===== src/rtl/seven_seg_capture_if.sv =====
// Scanned seven-segment bus as seen by a capture/loopback checker.
// The display side drives Bit/SEG; the capture side returns the reconstructed digits and event pulses.
interface seven_seg_capture_if #(
  parameter int DIGITS = 8
);
  localparam int IW = (DIGITS > 1) ? $clog2(DIGITS) : 1;

  logic [DIGITS-1:0]   Bit;
  logic [7:0]          SEG;
  logic [4*DIGITS-1:0] digits;
  logic [DIGITS-1:0]   dp;
  logic [DIGITS-1:0]   valid;
  logic                upd;
  logic [IW-1:0]       upd_idx;
  logic                bad_pat;
  logic                bad_sel;
  logic                scan_wrap;

  modport master (
    output Bit, SEG,
    input  digits, dp, valid, upd, upd_idx, bad_pat, bad_sel, scan_wrap
  );

  modport slave (
    input  Bit, SEG,
    output digits, dp, valid, upd, upd_idx, bad_pat, bad_sel, scan_wrap
  );
endinterface


===== src/rtl/seven_seg_capture.sv =====
// Receiver for a multiplexed seven-segment scan: debounces {Bit,SEG}, decodes hex glyphs
// per digit and flags illegal glyphs, multi-digit selects and scan wrap-around.
//
// state  | meaning
// WAIT   | nothing pending since reset
// SETTLE | new value seen, counting identical samples down to terminal count
// LOCKED | current value accepted, waiting for a change
module seven_seg_capture #(
  parameter int DIGITS        = 8,
  parameter int STABLE_CYCLES = 4
) (
  input logic                clk,
  input logic                rst,
  seven_seg_capture_if.slave bus
);

  localparam int         IW   = (DIGITS > 1) ? $clog2(DIGITS) : 1;
  localparam int         SW   = DIGITS + 8;
  localparam logic [7:0] LOAD = 8'(STABLE_CYCLES - 1);

  typedef enum logic [1:0] {
    WAIT,
    SETTLE,
    LOCKED
  } state_t;

  state_t        state_q, state_d;
  logic [7:0]    cnt_q, cnt_d;
  logic [SW-1:0] samp_q;
  logic [SW-1:0] samp_in;
  logic          diff;
  logic          accept;

  assign samp_in = {bus.Bit, bus.SEG};
  assign diff    = (samp_in != samp_q);

  always_ff @(posedge clk or posedge rst) begin
    if (rst) begin
      state_q <= WAIT;
      cnt_q   <= '0;
      samp_q  <= '1;
    end else begin
      state_q <= state_d;
      cnt_q   <= cnt_d;
      samp_q  <= samp_in;
    end
  end

  // Counter holds the number of identical samples still needed; zero means the held value is stable.
  always_comb begin
    state_d = state_q;
    cnt_d   = cnt_q;
    accept  = 1'b0;
    case (state_q)
      WAIT: begin
        if (diff) begin
          state_d = SETTLE;
          cnt_d   = LOAD;
        end
      end
      SETTLE: begin
        if (cnt_q == 8'd0) begin
          accept = 1'b1;
          if (diff) begin
            state_d = SETTLE;
            cnt_d   = LOAD;
          end else begin
            state_d = LOCKED;
          end
        end else if (diff) begin
          cnt_d = LOAD;
        end else begin
          cnt_d = cnt_q - 8'd1;
        end
      end
      LOCKED: begin
        if (diff) begin
          state_d = SETTLE;
          cnt_d   = LOAD;
        end
      end
      default: begin
        state_d = WAIT;
        cnt_d   = '0;
      end
    endcase
  end

  function automatic logic [4:0] glyph(input logic [6:0] s);
    case (s)
      7'h40:   return {1'b1, 4'h0};
      7'h79:   return {1'b1, 4'h1};
      7'h24:   return {1'b1, 4'h2};
      7'h30:   return {1'b1, 4'h3};
      7'h19:   return {1'b1, 4'h4};
      7'h12:   return {1'b1, 4'h5};
      7'h02:   return {1'b1, 4'h6};
      7'h78:   return {1'b1, 4'h7};
      7'h00:   return {1'b1, 4'h8};
      7'h10:   return {1'b1, 4'h9};
      7'h08:   return {1'b1, 4'hA};
      7'h03:   return {1'b1, 4'hB};
      7'h46:   return {1'b1, 4'hC};
      7'h21:   return {1'b1, 4'hD};
      7'h06:   return {1'b1, 4'hE};
      7'h0E:   return {1'b1, 4'hF};
      default: return 5'b0_0000;
    endcase
  endfunction

  logic [DIGITS-1:0] sel;
  logic [7:0]        seg_acc;
  logic              sel_any;
  logic              sel_multi;
  logic [IW-1:0]     sel_idx;
  logic              hit;
  logic [3:0]        nib;

  assign sel       = ~samp_q[SW-1:8];
  assign seg_acc   = samp_q[7:0];
  assign sel_any   = |sel;
  assign sel_multi = (sel & (sel - 1'b1)) != '0;
  assign {hit, nib} = glyph(seg_acc[6:0]);

  always_comb begin
    sel_idx = '0;
    for (int i = 0; i < DIGITS; i++) begin
      if (sel[i]) sel_idx = IW'(i);
    end
  end

  logic [4*DIGITS-1:0] digits_q;
  logic [DIGITS-1:0]   dp_q;
  logic [DIGITS-1:0]   valid_q;
  logic                upd_q;
  logic [IW-1:0]       upd_idx_q;
  logic                bad_pat_q;
  logic                bad_sel_q;
  logic                wrap_q;
  logic [IW-1:0]       prev_idx_q;
  logic                first_q;

  // The first commit after reset has no meaningful predecessor, so it never reports a wrap.
  always_ff @(posedge clk or posedge rst) begin
    if (rst) begin
      digits_q   <= '0;
      dp_q       <= '0;
      valid_q    <= '0;
      upd_q      <= 1'b0;
      upd_idx_q  <= '0;
      bad_pat_q  <= 1'b0;
      bad_sel_q  <= 1'b0;
      wrap_q     <= 1'b0;
      prev_idx_q <= IW'(DIGITS - 1);
      first_q    <= 1'b1;
    end else begin
      upd_q     <= 1'b0;
      bad_pat_q <= 1'b0;
      bad_sel_q <= 1'b0;
      wrap_q    <= 1'b0;
      if (accept && sel_any) begin
        if (sel_multi) begin
          bad_sel_q <= 1'b1;
        end else if (hit) begin
          digits_q[4*sel_idx +: 4] <= nib;
          dp_q[sel_idx]            <= ~seg_acc[7];
          valid_q[sel_idx]         <= 1'b1;
          upd_q                    <= 1'b1;
          upd_idx_q                <= sel_idx;
          wrap_q                   <= ~first_q && (sel_idx <= prev_idx_q);
          prev_idx_q               <= sel_idx;
          first_q                  <= 1'b0;
        end else begin
          valid_q[sel_idx] <= 1'b0;
          bad_pat_q        <= 1'b1;
        end
      end
    end
  end

  assign bus.digits    = digits_q;
  assign bus.dp        = dp_q;
  assign bus.valid     = valid_q;
  assign bus.upd       = upd_q;
  assign bus.upd_idx   = upd_idx_q;
  assign bus.bad_pat   = bad_pat_q;
  assign bus.bad_sel   = bad_sel_q;
  assign bus.scan_wrap = wrap_q;

endmodule


===== src/flat_wrapper.sv =====
// flat-port wrapper written by rule: the top's interface ports become plain ports
module seven_seg_capture_flat 
#(
  parameter int DIGITS        = 8,
  parameter int STABLE_CYCLES = 4
)
  (clk, rst, bus_Bit, bus_SEG, bus_digits, bus_dp, bus_valid, bus_upd, bus_upd_idx, bus_bad_pat, bus_bad_sel, bus_scan_wrap);
  seven_seg_capture_if #(.DIGITS(DIGITS)) bus_i ();
  input logic clk;
  input logic rst;
  input wire logic [$bits(bus_i.Bit)-1:0] bus_Bit;
  input wire logic [$bits(bus_i.SEG)-1:0] bus_SEG;
  output wire logic [$bits(bus_i.digits)-1:0] bus_digits;
  output wire logic [$bits(bus_i.dp)-1:0] bus_dp;
  output wire logic [$bits(bus_i.valid)-1:0] bus_valid;
  output wire logic [$bits(bus_i.upd)-1:0] bus_upd;
  output wire logic [$bits(bus_i.upd_idx)-1:0] bus_upd_idx;
  output wire logic [$bits(bus_i.bad_pat)-1:0] bus_bad_pat;
  output wire logic [$bits(bus_i.bad_sel)-1:0] bus_bad_sel;
  output wire logic [$bits(bus_i.scan_wrap)-1:0] bus_scan_wrap;
  assign bus_i.Bit = bus_Bit;
  assign bus_i.SEG = bus_SEG;
  assign bus_digits = bus_i.digits;
  assign bus_dp = bus_i.dp;
  assign bus_valid = bus_i.valid;
  assign bus_upd = bus_i.upd;
  assign bus_upd_idx = bus_i.upd_idx;
  assign bus_bad_pat = bus_i.bad_pat;
  assign bus_bad_sel = bus_i.bad_sel;
  assign bus_scan_wrap = bus_i.scan_wrap;
  seven_seg_capture #(.DIGITS(DIGITS), .STABLE_CYCLES(STABLE_CYCLES)) u_core (.clk(clk), .rst(rst), .bus(bus_i));
endmodule

===== config.mk =====
export PLATFORM = ihp-sg13g2
export DESIGN_NAME = seven_seg_capture_flat
export DESIGN_NICKNAME = d
export VERILOG_FILES = /design/src/rtl/seven_seg_capture_if.sv /design/src/rtl/seven_seg_capture.sv /design/src/flat_wrapper.sv
export SDC_FILE = /design/constraint.sdc
export NUM_CORES = 1
export LEC_CHECK = 0
export BUFFER_PORTS_ARGS = -buffer_cell sg13g2_buf_4
export CAP_MARGIN = 5
export CORE_MARGIN = 24
export CORE_UTILIZATION = 40
export CTS_CLUSTER_SIZE = 4
export DETAILED_ROUTE_END_ITERATION = 12
export GPL_TIMING_DRIVEN = 0
export SLEW_MARGIN = 20
export SYNTH_ARGS = -nofsm -noshare
export SYNTH_HDL_FRONTEND = slang
export SYNTH_SLANG_ARGS = --single-unit

===== constraint.sdc =====
create_clock -name clk -period 3.18 [get_ports clk]
set_input_delay 0.954 -clock clk [delete_from_list [all_inputs] [get_ports clk]]
set_output_delay 0.954 -clock clk [all_outputs]
set_load 0.02 [all_outputs]

==> results of run 1 <==
## critical path: stages, from the launching register on
cell and delay, ps:
dfrbpq_1 230, buf_16 100, buf_1 160, nor2_1 80, mux2_1 130, a221oi_1 220
nand4_1 260, buf_4 150, buf_1 140, nand2_2 70, buf_1 190, mux2_1 200
## state kept, by name, summed over array words and instances, names as in the netlist, 2 cells and up
name                cells
u_core.bus.dp           8
u_core.bus.upd_idx      3
u_core.prev_idx_q       3
u_core.samp_q          16
u_core.state_q          2
u_core.cnt_q            8
u_core.bus.valid        8
u_core.bus.digits      32
## placed cells by master, fill, tap and decap left out, types with 10 or more instances in the layout
| cell | instances |
|---|---|
| buf_1 | 32 |
| buf_16 | 19 |
| xnor2_1 | 16 |
| a22oi_1 | 11 |
| buf_4 | 83 |
| inv_1 | 41 |
| nand4_1 | 11 |
| nor2_1 | 32 |
| mux2_1 | 47 |
| nand3_1 | 12 |
| a21oi_1 | 10 |
| o21ai_1 | 26 |
| nand2_1 | 27 |
| dfrbpq_1 | 85 |
## per-layer routing
layer / part of all wire [%] / vias up / GRT usage (%)
Metal5: 0 / - / 0
Metal2: 50 / 1524 / 14.18
Metal4: 1.5 / 0 / 0
Metal3: 49 / 48 / 10.44
Metal1: - / 1714 / -
## cell usage after synthesis (all sizes together)
cell type	count	share of area, %
nand3	12	1.4
and4	4	0.81
xnor2	16	3.0
nor3	9	1.1
nor2	32	3.0
or4	1	0.19
or3	1	0.16
nand2	28	2.6
or2	6	0.74
and2	8	0.93
o21ai	26	3.0
nand3b	1	0.16
nand2b	10	1.2
inv	31	2.2
nor4	11	1.9
a22oi	11	1.5
dfrbpq	85	53
mux2	50	12
buf	24	5.8
and3	3	0.49
nor2b	9	1.2
nand4	11	1.5
a21o	5	0.81
a21oi	10	1.2
a221oi	2	0.37
## worst paths after layout
path	startpoint	end	slack, ps
hold / removal	u_core.cnt_q[7]	u_core.cnt_q[7]	310
max in group asynchronous	rst	u_core.bus.upd_idx[2]	1580
min in group asynchronous	rst	u_core.bus.valid[5]	1180
setup reg to reg	u_core.samp_q[0]	u_core.prev_idx_q[1]	1130
setup / recovery	u_core.samp_q[0]	u_core.prev_idx_q[1]	1130
hold reg to reg	u_core.cnt_q[7]	u_core.cnt_q[7]	310
## power groups by stage
stage	Clock (uW)	Sequential, uW	Combinational [uW]
global placement	0	1470	105
finish	1110	1450	115
detailed placement	0	1460	115
floorplan	0	1470	73.3
global route	1170	1450	127
CTS	1130	1450	116
## cells by family (layout without fill, tap and decap cells)
logic type / after synthesis / in the layout / share of synthesized area, %
simple gates: 146 / 146 / 17.46
xor+xnor: 16 / 16 / 2.960
buf+inv: 55 / 186 / 8.002
flops: 85 / 85 / 53.08
compound gates: 54 / 54 / 6.864
mux: 50 / 50 / 11.63
## stage by stage
step	total power (uW)	hold slack [ps]	utilization (%)	instance area [sq um]	cells
3_3_place_gp	1575	284.4	46.77	8891	478
5_1_grt	2742	313.3	52.21	9925	537
2_1_floorplan	1539	267.7	-	7845	406
6_report	2680	305.5	52.21	9925	537
4_1_cts	2694	303.9	52.21	9925	537
3_5_place_dp	1578	293.3	47.96	9116	509
## cell type report
type                       count  area, sq um  share of cell area (%)
sequential                    85         4164                   41.96
multi-input combinational    266         3054                   30.77
timing repair buffer         103         1270                   12.80
clock buffer                  17        749.3                   7.550
buffer                        24        457.2                   4.607
inverter                      31        170.6                   1.718
clock inverter                11        59.88                  0.6033
==> flow_summary.json, run 1 <==
{
  "status": "finished, violations left",
  "violations": "fanout limit",
  "vias_per_cell": 6.119,
  "worst_ir_drop_vdd_v": 0.003185,
  "path_class": "register to register",
  "globalplace.congestion": 0.5393,
  "cp_data_required_time_ps": 3350,
  "netlist_area_sq_mm": 0.007845,
  "cts_sinks": 85,
  "metal4_wirelength_um": 230,
  "setup-violations-final": 0,
  "antenna_left": 0,
  "clk_latency_ps": 300,
  "synth_cell_types": 38,
  "fanout_violations": 1,
  "vias": 3286,
  "metal2Wirelength_um": 7722,
  "die_x_um": 188.1,
  "synth_seq_cells": 85,
  "core-area_sq_mm": 0.01901,
  "cts-hold-fix-buffers": 0,
  "period_needed_ps": 2051,
  "setup_ws_ps": 1129,
  "nets": 546,
  "cts-root-buf": "buf_8",
  "fill_cells": 1026,
  "fin_worst_skew_ps": 15.71,
  "drt-initial-drc-count": 165,
  "io_pins": 73,
  "switchingPower_uw": 421.2,
  "comb_power_share_pct": 4.3,
  "wl_um": 15570,
  "min_path_cells": 1,
  "metal3_length_um": 7616,
  "rows": 36,
  "firstDrtPassIters": 4,
  "cp.arrival_ps": 2220,
  "ys_seq_area_share_pct": 53.08,
  "diodes": 0,
  "worst_pin_slew_ps": 399.4,
  "reg2reg_depth": 11,
  "antenna_found_initial": 0,
  "die_area_sq_mm": 0.03536,
  "slew_viol_final": 0,
  "grt_pass1_wl_um": 24420,
  "num_tap_cells": 0,
  "cap_violations": 0,
  "grt_overflow": 0,
  "htreeDepth": 4,
  "drc": 0,
  "p_leak_uw": 0.6494,
  "syn_avg_cell_area_sq_um": 19.32,
  "finalSetupTns_ps": 0,
  "pre_cts_slack_ps": 1079,
  "powerDensity_mw_per_mm2": 270.0,
  "cts_made_buffers": 17,
  "p_sw_share_pct": 15.72,
  "grt_pass1_vias": 3488,
  "port_buffers": 72,
  "post-route-period-util_pct": 64.49,
  "cts_resized": 0,
  "start_util_pct": 41.28,
  "dpl.hpwl_um": 12280,
  "grtUsageTotal_pct": 6.060,
  "slew_headroom_pct": 84.07,
  "p_int_uw": 2258,
  "synthToLayoutAreaGrowth_pct": 26.50,
  "clkTransAtPathRegs_ps": 30,
  "cts_tree": "done",
  "yosysWarnings": 1,
  "p_clk_share_pct": 41.6,
  "final_layout_size_suffix_gt1_share_pct": 24.21,
  "max_freq_ghz": 0.4876,
  "clock_path_buffers": 2,
  "startpoint_type": "register",
  "pwr-share-seq_pct": 54.1,
  "rsz0062_at_grt": "false",
  "cp-end-kind": "register",
  "grt_max_degree": 17,
  "crit_fanout": 8,
  "wl_per_cell_um": 28.99,
  "hp-class": "register to register",
  "syn-num-nets": 424,
  "chipHeight_um": 188.1,
  "cts_setup_buffers": 0,
  "syn_inst": 406,
  "hold_violations": 0
}
(Power assumes the default switching activity.)
==> run 2, diff against run 1 <==
Clock period 3.18 ns to 2.1 ns, I/O delays scaled along.
==> flow_summary.json, run 2 (synthesis gave the netlist of run 1 again) <==
{
  "slew_headroom_pct": 84.51,
  "dpl-instance-area_sq_mm": 0.009103,
  "hold_violations": 0,
  "core-area_sq_mm": 0.01901,
  "fin_total_pwr_uw": 4054,
  "antenna_found_initial": 0,
  "firstDrtPassIters": 4,
  "clkTransAtPathRegs_ps": 30,
  "start_util_pct": 41.28,
  "r2r_slack_ps": 150,
  "final_layout_size_suffix_gt1_share_pct": 24.77,
  "fill_cells": 1042,
  "chipHeight_um": 188.1,
  "max_freq_ghz": 0.5140,
  "top_usage_layer": "Metal2",
  "largest_register_ffs": 32,
  "drt-initial-drc-count": 129,
  "period_needed_ps": 1946,
  "htreeDepth": 4,
  "path_class": "register to register",
  "antenna_left": 0,
  "use_metal4_pct": 0,
  "post-route-period-util_pct": 92.65,
  "grt_pass1_wl_um": 24070,
  "grt_max_degree": 17,
  "status": "finished, violations left",
  "grt_pass1_vias": 3508,
  "cts-hold-fix-buffers": 0,
  "grt_overflow": 0,
  "cts_tree": "done",
  "cap_violations": 0,
  "p_leak_uw": 0.6488,
  "worst_ir_drop_vdd_v": 0.006184,
  "cts_sinks": 85,
  "finalSetupTns_ps": 0,
  "final_area_sq_mm": 0.009930,
  "globalplace.congestion": 0.5521,
  "hp-class": "register to register",
  "wl_per_cell_um": 28.83,
  "dpl.hpwl_um": 12190,
  "num_tap_cells": 0,
  "cp_data_required_time_ps": 2280,
  "port_buffers": 72,
  "clock_path_buffers": 2,
  "min_path_cells": 2,
  "drc": 0,
  "rsz0062_at_grt": "false",
  "grt_use_metal2_pct": 13.06,
  "wl_um": 15480,
  "clk_latency_ps": 300,
  "startpoint_type": "register",
  "final_cell_mix": "dfrbpq_1 (85), buf_4 (83), mux2_1 (47)",
  "grtUsageTotal_pct": 6.000,
  "fin_worst_skew_ps": 10.36,
  "cp-end-kind": "register",
  "grtUsagemetal3_pct": 11.10,
  "vias_per_cell": 6.015,
  "diodes": 0,
  "die_x_um": 188.1,
  "reg2reg_depth": 12,
  "io_pins": 73,
  "holdPathEnd": "u_core.bus.valid[5]",
  "setup-violations-final": 0,
  "worst_pin_slew_ps": 388.5,
  "slew_viol_final": 0,
  "powerDensity_mw_per_mm2": 408.3,
  "cts_made_buffers": 17,
  "crit_fanout": 8,
  "vias": 3230,
  "synthToLayoutAreaGrowth_pct": 26.57,
  "fanout_violations": 1,
  "die_area_sq_mm": 0.03536,
  "violations": "fanout limit",
  "rows": 36,
  "cts-root-buf": "buf_8",
  "final_common_cell": "dfrbpq_1",
  "worstReg2RegEnd": "u_core.bus.dp[4]",
  "nets": 546,
  "hp-start": "u_core.bus.valid[5]",
  "cp.arrival_ps": 2120,
  "worstReg2RegStart": "u_core.samp_q[3]"
}
[run 2: stage by stage]
stage | worst slack [ps] | hold WS [ps] | std cells | utilization (%)
after floorplan | 521.3 | 267.7 | 406 | -
after global placement | 123.2 | 288.3 | 478 | 46.78
after detailed placement | 28.03 | 292.1 | 507 | 47.89
after CTS | 7.559 | 300.8 | 535 | 52.15
after global routing | 13.54 | 315.5 | 537 | 52.24
final | 154.4 | 298.3 | 537 | 52.24
[run 2: power breakdown]
part           internal, uW  switching [uW]
sequential             2190            10.7
clock                  1150             529
combinational          78.9            94.3
[run 2: cell type report]
cell class	count	area [sq um]	share of cell area, %
Multi-Input combinational cell	266	3054	30.75
Inverter	31	172.4	1.736
Buffer	24	457.2	4.604
Timing Repair Buffer	103	1274	12.83
Clock inverter	11	59.88	0.6030
Clock buffer	17	749.3	7.546
Sequential cell	85	4164	41.93
[run 2: per-layer routing]
metal   vias to the layer above  share of wire [%]  wire length (um)
Metal2                     1474                 48              7433
Metal3                       36                 51              7937
Metal5                        -                  0                 0
Metal4                        0               0.72               112
Metal1                     1720                  -                 -
[run 2: timing repair]
item                       4_1_cts  5_1_grt
gates resized for setup          0        1
setup endpoints to repair        0       28
setup buffers                    0        2
[run 2: worst max path at each step]
stage / startpoint / endpoint / depth (start not counted)
floorplan: rst / u_core.bus.bad_pat / 1
global placement: rst / u_core.samp_q[3] / 2
detailed placement: u_core.samp_q[0] / u_core.prev_idx_q[0] / 11
CTS: u_core.samp_q[0] / u_core.bus.upd_idx[1] / 11
global route: u_core.samp_q[0] / u_core.prev_idx_q[0] / 12
finish: u_core.samp_q[3] / u_core.bus.dp[4] / 12
[run 2: worst max-delay path: stages, from the launching register on]
cell and delay, ps:
dfrbpq_1 210, buf_16 90, buf_1 170, nor2b_2 180, and4_2 200, o21ai_1 130, nand4_1 80, buf_2 100
buf_4 100, buf_1 170, nand4_1 150, buf_4 130, mux2_1 140
==> run 3, diff against run 2 <==
Clock period 2.1 ns to 1.9 ns, I/O delays scaled along.
==> flow_summary.json, run 3 (synthesis gave the netlist of run 1 again) <==
{
  "status": "finished, violations left",
  "violations": "fanout limit",
  "cts-root-buf": "buf_8",
  "post-route-period-util_pct": 92.65,
  "htreeDepth": 4,
  "vias": 3263,
  "slew_viol_final": 0,
  "path_class": "register to register",
  "diodes": 0,
  "grt_pass1_wl_um": 24140,
  "max_freq_ghz": 0.5681,
  "cts-hold-fix-buffers": 0,
  "chipHeight_um": 188.1,
  "worst_pin_slew_ps": 384.9,
  "final_layout_size_suffix_gt1_share_pct": 25.37,
  "period_needed_ps": 1760,
  "drc": 0,
  "vias_per_cell": 6.043,
  "slew_headroom_pct": 84.65,
  "crit_path_max_incr_delay_ps": 190,
  "cp.arrival_ps": 1940,
  "fin_worst_skew_ps": 8.737,
  "rsz0062_at_grt": "false",
  "antenna_found_initial": 0,
  "die_x_um": 188.1,
  "core-area_sq_mm": 0.01901,
  "powerDensity_mw_per_mm2": 449.7,
  "path_cells": "buf_4 > buf_1 > nor4_2 > o21ai_1 > nand3_1 > and4_2 > buf_8 > buf_1 > nand4_1 > buf_2 > mux2_1",
  "cts_made_buffers": 17,
  "nets": 549,
  "metal3_length_um": 7965,
  "grt_max_degree": 17,
  "drt-initial-drc-count": 153,
  "metal4_wirelength_um": 141,
  "final_common_cell": "dfrbpq_1",
  "finalSetupTns_ps": 0,
  "clk_latency_ps": 300,
  "setup-violations-final": 0,
  "num_tap_cells": 0,
  "synthToLayoutAreaGrowth_pct": 27.04,
  "cp-end-kind": "register",
  "p_leak_uw": 0.6468,
  "cap_violations": 0,
  "rows": 36,
  "wl_per_cell_um": 28.79,
  "clock_path_buffers": 2,
  "finish.utilization_pct": 52.43,
  "grt_pass1_vias": 3522,
  "fanout_violations": 1,
  "antenna_left": 0,
  "cts_tree": "done",
  "hp-class": "register to register",
  "metal2Wirelength_um": 7441,
  "fin_total_pwr_uw": 4482,
  "die_area_sq_mm": 0.03536,
  "grtUsageTotal_pct": 6.014,
  "firstDrtPassIters": 4,
  "dpl.hpwl_um": 12190,
  "path_common_cell": "buf_1",
  "largest_register_ffs": 32,
  "worst_ir_drop_vdd_v": 0.006830,
  "cp_slowest_cell": "nor4_2",
  "grt_overflow": 0,
  "globalplace.congestion": 0.5521,
  "cp_data_required_time_ps": 2080,
  "final_cell_mix": "dfrbpq_1 (85), buf_4 (84), mux2_1 (47)",
  "r2r_slack_ps": 140,
  "crit_fanout": 8,
  "wl_um": 15550,
  "cts_sinks": 85,
  "clkTransAtPathRegs_ps": 30,
  "hold_violations": 0,
  "port_buffers": 72,
  "startpoint_type": "register",
  "io_pins": 73,
  "start_util_pct": 41.28
}
-- run 3: timing repair --
action                                  CTS  global route
gates resized for setup                   1             6
gates cloned                              0             0
pin swaps                                 3             2
endpoints found under the setup margin   37            45
setup buffers                             3             2
-- run 3: critical path, delay by kind of cell (launching register included) --
family	cells	cell delay (ps)
compound gates	1	80
flops	1	170
simple gates	4	610
mux	1	150
buf+inv	5	640
-- run 3: report_power, final --
part | internal [uW] | switching (uW)
logic | 88.2 | 105
clock network | 1280 | 584
registers | 2420 | 11.9
-- run 3: layout make-up --
class,instances,area [sq um]
fillers,1045,9041
flip-flops and latches,85,4164
multi-input cells,266,3057
repair buffers,106,1306
clock buffers,17,749.3
plain buffers,24,457.2
inverters,31,172.4
clock inverters,11,59.88
-- run 3: through the flow --
step | cell area (sq um) | setup WS, ps | std cells | hold WS, ps
4_1_cts | 9936 | 45.54 | 538 | 300.8
3_5_place_dp | 9103 | -172.0 | 507 | 292.1
3_3_place_gp | 8892 | -16.77 | 478 | 288.3
6_report | 9967 | 139.7 | 540 | 299.3
2_1_floorplan | 7847 | 381.3 | 406 | 267.7
5_1_grt | 9967 | 22.92 | 540 | 312.7
-- run 3: final timing paths --
kind / start / endpoint / cells after the start
setup reg to reg: u_core.samp_q[15] / u_core.bus.dp[6] / 11
setup / recovery: u_core.samp_q[15] / u_core.bus.dp[6] / 11
hold reg to reg: u_core.bus.valid[5] / u_core.bus.valid[5] / 2
min in group asynchronous: rst / u_core.prev_idx_q[2] / 4
hold / removal: u_core.bus.valid[5] / u_core.bus.valid[5] / 2
max in group asynchronous: rst / u_core.bus.digits[7] / 6
-- run 3: per-layer routing --
| layer | track usage, % | part of all wire (%) | up-vias |
|---|---|---|---|
| Metal1 | - | - | 1722 |
| Metal5 | 0 | 0 | - |
| Metal3 | 11.10 | 51 | 48 |
| Metal4 | 0 | 0.91 | 0 |
| Metal2 | 13.12 | 48 | 1493 |
